--- src/rtl/serial_adder.sv ---
// rtl/serial_adder.sv - bit-serial LSB-first adder built on one full-adder cell
// Define SERIAL_ADDER_ASSERT_EN to compile in shadow-operand self-check assertions.
module serial_adder #(
  parameter int WIDTH = 8
) (
  input  logic             clk,
  input  logic             rst_n,
  input  logic             start,
  input  logic [WIDTH-1:0] a,
  input  logic [WIDTH-1:0] b,
  input  logic             cin,
  output logic             busy,
  output logic             done,
  output logic [WIDTH-1:0] sum,
  output logic             cout
);

  localparam int CW = $clog2(WIDTH + 1);

  typedef enum logic [1:0] {
    IDLE,
    SHIFT,
    DONE
  } state_t;

  state_t           state_q;
  logic [WIDTH-1:0] a_sr_q;
  logic [WIDTH-1:0] b_sr_q;
  logic [WIDTH-1:0] res_q;
  logic [WIDTH-1:0] res_d;
  logic             carry_q;
  logic             carry_d;
  logic             bit_s;
  logic [CW-1:0]    cnt_q;
  logic             last_bit;

  assign bit_s    = a_sr_q[0] ^ b_sr_q[0] ^ carry_q;
  assign carry_d  = (a_sr_q[0] & b_sr_q[0]) | (b_sr_q[0] & carry_q) | (carry_q & a_sr_q[0]);
  assign last_bit = (cnt_q == CW'(WIDTH - 1));

  // Result bits enter at the MSB so the LSB-first stream lands in place after WIDTH shifts.
  generate
    if (WIDTH == 1) begin : g_res_w1
      assign res_d = bit_s;
    end else begin : g_res_wn
      assign res_d = {bit_s, res_q[WIDTH-1:1]};
    end
  endgenerate

  always_ff @(posedge clk) begin
    if (!rst_n) begin
      state_q <= IDLE;
      a_sr_q  <= '0;
      b_sr_q  <= '0;
      res_q   <= '0;
      carry_q <= 1'b0;
      cnt_q   <= '0;
      busy    <= 1'b0;
      done    <= 1'b0;
      sum     <= '0;
      cout    <= 1'b0;
    end else begin
      case (state_q)
        IDLE: begin
          if (start) begin
            a_sr_q  <= a;
            b_sr_q  <= b;
            carry_q <= cin;
            res_q   <= '0;
            cnt_q   <= '0;
            busy    <= 1'b1;
            state_q <= SHIFT;
          end
        end
        SHIFT: begin
          a_sr_q  <= a_sr_q >> 1;
          b_sr_q  <= b_sr_q >> 1;
          carry_q <= carry_d;
          res_q   <= res_d;
          cnt_q   <= cnt_q + CW'(1);
          if (last_bit) begin
            sum     <= res_d;
            cout    <= carry_d;
            done    <= 1'b1;
            busy    <= 1'b0;
            state_q <= DONE;
          end
        end
        DONE: begin
          done    <= 1'b0;
          state_q <= IDLE;
        end
        default: begin
          state_q <= IDLE;
        end
      endcase
    end
  end

`ifdef SERIAL_ADDER_ASSERT_EN
  logic [WIDTH-1:0] sh_a_q;
  logic [WIDTH-1:0] sh_b_q;
  logic             sh_cin_q;
  logic             done_prev_q;

  always_ff @(posedge clk) begin
    if (!rst_n) begin
      sh_a_q      <= '0;
      sh_b_q      <= '0;
      sh_cin_q    <= 1'b0;
      done_prev_q <= 1'b0;
    end else begin
      if (state_q == IDLE && start) begin
        sh_a_q   <= a;
        sh_b_q   <= b;
        sh_cin_q <= cin;
      end
      done_prev_q <= done;
      if (done) begin
        assert ({cout, sum} == ({1'b0, sh_a_q} + {1'b0, sh_b_q} + {{WIDTH{1'b0}}, sh_cin_q}))
        else $error("serial_adder: a=%0h b=%0h cin=%0b gave cout=%0b sum=%0h",
                    sh_a_q, sh_b_q, sh_cin_q, cout, sum);
      end
      assert (!(busy && done))
      else $error("serial_adder: busy and done high together");
      assert (!(done && done_prev_q))
      else $error("serial_adder: done high on consecutive cycles");
    end
  end
`else
  // Plain build: no shadow operands are kept.
`endif

endmodule
--- config.mk ---
export PLATFORM = asap7
export DESIGN_NAME = serial_adder
export DESIGN_NICKNAME = d
export VERILOG_FILES = /design/src/rtl/serial_adder.sv
export SDC_FILE = /design/constraint.sdc
export NUM_CORES = 1
export LEC_CHECK = 0
export BUFFER_PORTS_ARGS = -buffer_cell BUFx2_ASAP7_75t_R
export CORE_MARGIN = 2
export CORE_UTILIZATION = 45
export CORNER = BC
export CTS_BUF_LIST = BUFx8_ASAP7_75t_R BUFx16f_ASAP7_75t_R
export DETAILED_ROUTE_END_ITERATION = 8
export PLACE_DENSITY = 0.67
export SYNTH_ARGS = -nofsm -noshare
export SYNTH_HDL_FRONTEND = slang
export SYNTH_SLANG_ARGS = --single-unit
--- constraint.sdc ---
# times in ps, capacitances in fF
create_clock -name clk -period 360 [get_ports clk]
set_input_delay 54 -clock clk [delete_from_list [all_inputs] [get_ports clk]]
set_output_delay 54 -clock clk [all_outputs]
set_load 0.5 [all_outputs]
== Yosys cells after proc, flatten, opt, wreduce, memory -nomap -nowiden ==
Index checks and enable logic that the tools add are counted.

* Flip-flop bits (word level): 42
* Logic and storage cells: 49

* $add $sub $neg: 1
* Equal/unequal tests: 5
* Mux-type cells: 18
* Bitwise logic cells: 7
* Reduce and logical (&&, ||, !) cells: 8

{| class="wikitable"
|+ Operator list
! operator !! count
|-
| 8-bit one-hot mux with 2 select lines || 3
|-
| 8-bit 2-to-1 mux || 3
|-
| 4-bit one-hot mux with 2 select lines || 1
|-
| 2-bit AND reduction || 4
|-
| 1-bit one-hot mux with 2 select lines || 3
|-
| 4-bit by 1-bit adder with 4-bit output, second input constant || 1
|-
| 4-bit by 3-bit equality test with 1-bit output, second input constant || 1
|-
| 1-bit 2-to-1 mux || 4
|-
| 2-bit 2-to-1 mux || 2
|-
| 4-bit 2-to-1 mux || 1
|-
| 2-bit != test, second input constant || 2
|-
| 2-bit one-hot mux with 2 select lines || 1
|-
| 2-bit nonzero test || 2
|-
| 1-bit bitwise AND || 3
|-
| 3-bit AND reduction || 1
|-
| 2-bit by 1-bit equality test with 1-bit output, second input constant || 1
|-
| 2-bit equality test, second input constant || 1
|-
| 2-bit logical NOT || 1
|-
| 1-bit OR || 2
|-
| 1-bit bitwise XOR || 2
|}

== Depth between registers and ports, before layout ==
Gate-level depths: netlist of the first run.

* Word-level depth: 4
* Mapped depth: 6
* Mapped depth without buffers: 5

== Least setup slack after synthesis of the first run ==
Ideal clock, no wire load.

* Path kind: register to register
* Start: register cnt_q[1]
* End: register sum[0]
* Arrival time: 150.0 ps
* Data required time: 344.8 ps
* Setup slack: 194.8 ps
* Stages on the path, launching flop included: 6
* Buffers on the path: 1
* Cells stage by stage: DFFHQNx1 > OR3x1 > OR4x2 > BUFx6f > NAND2x1 > OA211x2

* Longest elaborated chain between the ends: 2

{| class="wikitable"
|+ Ends and longest elaborated chain
! what !! RTL line !! source
|-
| from (decl) || 34 || <nowiki>logic [CW-1:0] cnt_q;</nowiki>
|-
| from (signal assigned) || 80 || <nowiki>cnt_q <= cnt_q + CW'(1);</nowiki>
|-
| 4-bit by 3-bit equality test with 1-bit output || 39 || <nowiki>assign last_bit = (cnt_q == CW'(WIDTH - 1));</nowiki>
|-
| 2-bit AND reduction (no line) || n/a ||
|-
| to (signal assigned) || 82 || <nowiki>sum <= res_d;</nowiki>
|-
| to (decl) || 14 || <nowiki>output logic [WIDTH-1:0] sum,</nowiki>
|}

No other way between the ends.
A chain may end at the register's enable or synchronous reset.

== Worst setup path after layout of the first run ==
* Start: register state_q[1]
* End: register res_q[1]

* Longest elaborated chain between the ends: 3

{| class="wikitable"
|+ Ends and longest elaborated chain
! what !! RTL line !! source
|-
| from (decl) || 26 || <nowiki>state_t state_q;</nowiki>
|-
| from (signal assigned) || 52 || <nowiki>state_q <= IDLE;</nowiki>
|-
| from (signal assigned) || 72 || <nowiki>state_q <= SHIFT;</nowiki>
|-
| from (signal assigned) || 86 || <nowiki>state_q <= DONE;</nowiki>
|-
| 2-bit by 1-bit equality test with 1-bit output or 2-bit logical NOT (tied branches) || 63 || <nowiki>case (state_q)</nowiki>
|-
| 2-bit nonzero test (no line) or 2-bit != test (tied branches) || n/a ||
|-
| 2-bit AND reduction (no line) || n/a ||
|-
| to (signal assigned) || 79 || <nowiki>res_q <= res_d;</nowiki>
|-
| to (decl) || 29 || <nowiki>logic [WIDTH-1:0] res_q;</nowiki>
|}

Several ways; a longest one is shown, not always the timed one.

==> flow_summary.toml, run 1 <==
[layout]
fillers = 308
diodes = 0
area_growth_pct = 14.5
final_cells = 278
final_net_count = 242
drive_gt1_share_pct = 37.4

[sta]
worst_slew_pin_slew_ps = 152
skew_ps = 1.55
final.setup.worst_slack_ps = 125
slew_viol_final = 0
fin_crit_ps = 235
final-setup-viol-count = 0
hold_violations = 0
finalSetupTns_ps = 0
fin_crit_sh_pct = 65.3
rsz0062_at_grt = "no"
timing.fmax_mhz = 4260
slew_headroom_pct = 52.5

[floorplanning]
die-area_sq_um = 138
ios = 31
die_h_um = 11.7
die_x_um = 11.7
initial_utilization_pct = 46.6
core_area_sq_um = 58.0
rows = 28

[placement]
place_ws_ps = 122
gp_congestion = 0.513
hpwl_um = 312
port_buffers = 30
placedCellCount = 270

[flow_run]
drv_cap = 0

[routing]
vias = 1712
avgViaCountPerCell = 6.16
drt_iter0_markers = 64
wl_m3_um = 210
wl_m4_um = 39
avgRoutedWirePerCell_um = 1.63
m2_length_um = 178
drc = 0
detail-route-antenna-nets = 0
firstDrtPassIters = 3
drt_wl_total_um = 454

[synthesis]
syn_avg_cell_area_sq_um = 0.137
synth_common_cells = "DFFHQNx1, INVx1, NAND2x1"
syn_area_sq_um = 27.0
async_flop_share_pct = 0
syn_nets = 218
synth-main-ff-cell = "DFFHQNx1"
ys_ff_latch = 41
synth_area_leaders = "DFFHQNx1, AOI221x1, NAND2x1"
yosys_warnings = 1
synth_top_area_cell = "DFFHQNx1"
postSynthCellCount = 197
synth.most_common_cell = "DFFHQNx1"
seq_area_frac_synth_pct = 44.3
synth_cell_types = 22
synth_top_area_share_pct = 44.3

[worst_setup_path]
end_kind = "flop"
path_cells = "INVx1, AO21x1, AO32x1, AND2x2"
crit_buf_inv = 1
crit_fanout = 26
required_ps = 393
crit_start = "state_q[1]"
r2r_end = "res_q[1]"
crit_type = "reg2reg"
cp-endpoint = "res_q[1]"
rrSetupSlack_ps = 125
cp_data_arrival_time_ps = 268
reg2reg_from = "state_q[1]"
critPathSlowestCell = "AO21x1"
cp-start-kind = "flop"
cpPeakStageDelay_ps = 73
worstSetupPathDepth = 4
worst_r2r_path_depth = 4
cp_top_family = "compound AO/OA/AOI/OAI gates"

[power]
leakagePower_nw = 17.7
p_comb_share_pct = 11.9
p_int_mw = 0.279
swShare_pct = 24.0
pwr-share-clk_pct = 37.3
cellPowerDensity_nw_per_um2 = 11900
p_switching_mw = 0.0883
pwr-share-seq_pct = 50.8
ir_worst_vdd_mv = 3.16

[clock_network]
htree_levels = 2
clk_pin_slew_ps = 13
postCtsSetupRepairBufs = 0
post_cts_resized = 0
cts-root-buf = "BUFx8"
cts_sinks = 41
cts_inserted_buffers = 5
cts_tree = "done"
cts_hold_buf = 0
cts.path.max_buffers = 2
clk_latency_ps = 36

[global_route]
grt_pass1_wl_um = 779
grtUsageTotal_pct = 4.30
overflow = 0
grt_pass1_vias = 1671
grt_max_degree = 30

[min_path]
hp-class = "in2reg"

[status]
status = "completed"
registers in the layout (all words and copies together), names as in the netlist:
name / flops
a_sr_q: 8
b_sr_q: 8
sum: 8
res_q: 7
cnt_q: 4
state_q: 2
busy: 1
carry_q: 1
cout: 1
done: 1
cell type report:
cell class	instances	area, sq um	area share [%]
sequential	41	12.0	38.7
multi-input combinational	108	12.4	40.1
clock buffer	6	1.05	3.39
timing repair buffer	31	2.27	7.36
clock inverter	2	0.117	0.377
tap	56	1.63	5.28
inverter	34	1.49	4.81
how the worst min path moves through the flow:
stage,from,endpoint,slack (ps),cells after the start
floorplan,a_sr_q[1],a_sr_q[1],40,1
global placement,a_sr_q[2],a_sr_q[2],42,1
detailed placement,b_sr_q[1],b_sr_q[1],42,1
CTS,b[2],b_sr_q[2],36,3
global route,b[1],b_sr_q[1],36,3
finish,a[0],a_sr_q[0],37,3
worst reg2reg max path: stages (launching register included):
cell	delay, ps
DFFHQNx1	70
INVx1	26
AO21x1	73
AO32x1	48
AND2x2	15
through the flow:
step | total power, mW | utilization, % | hold slack [ps] | instance area (sq um)
floorplan | 0.229 | - | 40.4 | 27.0
finish | 0.367 | 53.3 | 36.9 | 30.9
CTS | 0.369 | 53.3 | 36.3 | 30.9
global route | 0.377 | 53.3 | 35.9 | 30.9
global placement | 0.236 | 51.3 | 41.8 | 29.8
detailed placement | 0.236 | 51.3 | 41.9 | 29.8
per-layer routing:
metal,share of wire (%),vias to the layer above,track usage [%]
M1,-,726,-
M2,39,897,8.95
M3,46,70,7.80
M4,8.6,19,2.50
M5,5.5,0,1.97
M6,0,0,0
M7,0,-,0
placed cells by master, fill, tap and decap left out, drive strengths merged:
master  count
AND2        9
AND3        4
AO21        4
AO22        2
AO32       10
AO33        1
AOI221     14
BUF        37
DFFHQN     41
FA          1
INV        36
NAND2      25
NOR2        2
OA21       19
OA211      12
OR3         3
OR4         2
logic make-up (layout without fill, tap and decap cells):
kind of cell | Yosys count | in the layout | share of synthesized area (%)
compound gates | 62 | 62 | 30.1
fa+ha+maj | 1 | 1 | 0.756
buf+inv | 48 | 73 | 9.77
flops | 41 | 41 | 44.3
simple gates | 45 | 45 | 15.1
power by group through the flow:
| stage | registers, mW | clock network, mW | logic (mW) |
|---|---|---|---|
| 4_1_cts | 0.187 | 0.138 | 0.0440 |
| 3_3_place_gp | 0.192 | 0 | 0.0438 |
| 6_report | 0.187 | 0.137 | 0.0437 |
| 2_1_floorplan | 0.191 | 0 | 0.0373 |
| 3_5_place_dp | 0.192 | 0 | 0.0439 |
| 5_1_grt | 0.187 | 0.144 | 0.0462 |
Note: power is estimated with default switching activity, not from simulation.
==> inputs of run 2 (changes only) <==
PLACE_DENSITY = 0.69   (was 0.67)
clock period = 200 ps   (was 360 ps; I/O delays follow)
==> run 2 against run 1 <==
Against the previous run: clock power is 60% higher; critical path depth unchanged; setup slack worse by 110 ps; cell area grew 0.99%; global-route usage fell by 0.18 points; sequential power increased by 80%; maximum frequency up 30%; sequential share of layout area fell by 0.38 points; via count up 2.0%; clock-buffer cell count shrank 1; non-clock buffer count increased by 4; register-to-register slack worse by 110 ps.
==> flow_summary.toml, run 2 (same netlist as run 1, synthesis figures left out) <==
[power]
swShare_pct = 24.3
pwr-share-seq_pct = 52.7
finalPower_mw = 0.637
p_switching_mw = 0.155
ir_worst_vdd_mv = 4.14
p_comb_share_pct = 12.8
p_int_mw = 0.482
leakagePower_nw = 18.0
pwr-share-clk_pct = 34.5
cellPowerDensity_nw_per_um2 = 20400

[routing]
drc = 0
avgRoutedWirePerCell_um = 1.60
vias = 1747
drt_wl_total_um = 452
top_layer = "M5"
m2_length_um = 192
avgViaCountPerCell = 6.20
detail-route-antenna-nets = 0
wl_m4_um = 41
drt_iter0_markers = 47
firstDrtPassIters = 2
wl_m3_um = 192

[global_route]
grtUsageTotal_pct = 4.12
grt_pass1_wl_um = 738
grt_max_degree = 30
overflow = 0
grt_pass1_vias = 1519

[worst_setup_path]
end_kind = "flop"
cpPeakStageDelay_ps = 60
crit_fanout = 21
required_ps = 229
critPathSlowestCell = "OR4x2"
cp-start-kind = "flop"
cp_data_arrival_time_ps = 210
cp_top_family = "simple AND/OR/NAND/NOR gates"
crit_buf_inv = 0
crit_type = "reg2reg"
path_cells = "OR3x1, OR4x2, NAND2x1, OA211x2"

[status]
status = "completed"

[floorplanning]
rows = 28
die_x_um = 11.7
ios = 31
die_h_um = 11.7
die-area_sq_um = 138
initial_utilization_pct = 46.6
core_area_sq_um = 58.0

[layout]
fin_util_pct = 53.9
fillers = 330
area_growth_pct = 15.7
top_regs = "a_sr_q: 8 flops, b_sr_q: 8 flops, sum: 8 flops"
seq_area_sq_um = 12.0
final_net_count = 246
diodes = 0
mostFrequentLayoutCells = "DFFHQNx1, INVx1, BUFx2"
layout_commonest_cell = "DFFHQNx1"
multi_input_area_sq_um = 12.4
drive_gt1_share_pct = 37.6

[clock_network]
postCtsSetupRepairBufs = 0
clk_pin_slew_ps = 13
cts.path.max_buffers = 2
clk_latency_ps = 37
cts_hold_buf = 0
cts_tree = "done"
cts_sinks = 41
htree_levels = 2
cts-root-buf = "BUFx8"
cts_inserted_buffers = 5
post_cts_resized = 0

[min_path]
hp-class = "in2reg"

[sta]
timing.fmax_mhz = 5540
worst_slew_pin_slew_ps = 81.7
fin_crit_ps = 181
whs_ps = 12.3
slew_viol_final = 0
slew_headroom_pct = 74.5
skew_ps = 1.80
final-setup-viol-count = 0
finalSetupTns_ps = 0
final.setup.worst_slack_ps = 19.4
hold_violations = 0
fin_crit_sh_pct = 90.3
rsz0062_at_grt = "no"

[placement]
gp_congestion = 0.516
port_buffers = 30
place_ws_ps = 15.8
hpwl_um = 315

[flow_run]
drv_cap = 0
==> run 2: cell count changes in the layout (fill, tap and decap cells not counted), sizes merged <==
cell	delta
BUF	+3
INV	+1
==> run 2: cell type report <==
cell class                      count  share of cell area, %
Sequential cell                    41                   38.3
Clock inverter                      3                  0.420
Clock buffer                        5                   2.80
Inverter                           34                   4.76
Tap cell                           56                   5.23
Timing Repair Buffer               35                   8.78
Multi-Input combinational cell    108                   39.7
==> run 2: power groups by stage <==
stage | Sequential (mW) | Combinational (mW) | Clock [mW]
after floorplan | 0.344 | 0.0671 | 0
after global placement | 0.345 | 0.0815 | 0
after detailed placement | 0.345 | 0.0819 | 0
after CTS | 0.336 | 0.0822 | 0.222
after global routing | 0.336 | 0.0863 | 0.232
final | 0.336 | 0.0816 | 0.219
==> run 2: worst min-delay path, delay by kind of cell <==
| family | cells | cell delay (ps) |
|---|---|---|
| buffers and inverters | 1 | 11 |
| AND/OR/NAND/NOR | 1 | 8 |
| AO/OA/AOI/OAI | 1 | 11 |
==> run 2: metal layers <==
| metal | GRT usage [%] | vias up |
|---|---|---|
| M7 | 0 | - |
| M6 | 0 | 0 |
| M5 | 1.82 | 0 |
| M4 | 2.06 | 24 |
| M3 | 6.90 | 69 |
| M2 | 9.60 | 920 |
| M1 | - | 734 |
==> run 2: metrics by stage <==
| stage | std cells | cell area (sq um) |
|---|---|---|
| CTS | 282 | 31.2 |
| floorplan | 197 | 27.0 |
| global route | 282 | 31.2 |
| finish | 282 | 31.2 |
| global placement | 274 | 30.2 |
| detailed placement | 274 | 30.2 |
==> run 2: final timing paths <==
check | slack, ps | cells past startpoint | end | startpoint
max | 19 | 4 | sum[2] | cnt_q[0]
min | 12 | 3 | a_sr_q[0] | a[0]
max reg2reg | 19 | 4 | sum[2] | cnt_q[0]
min reg2reg | 42 | 1 | a_sr_q[3] | a_sr_q[3]
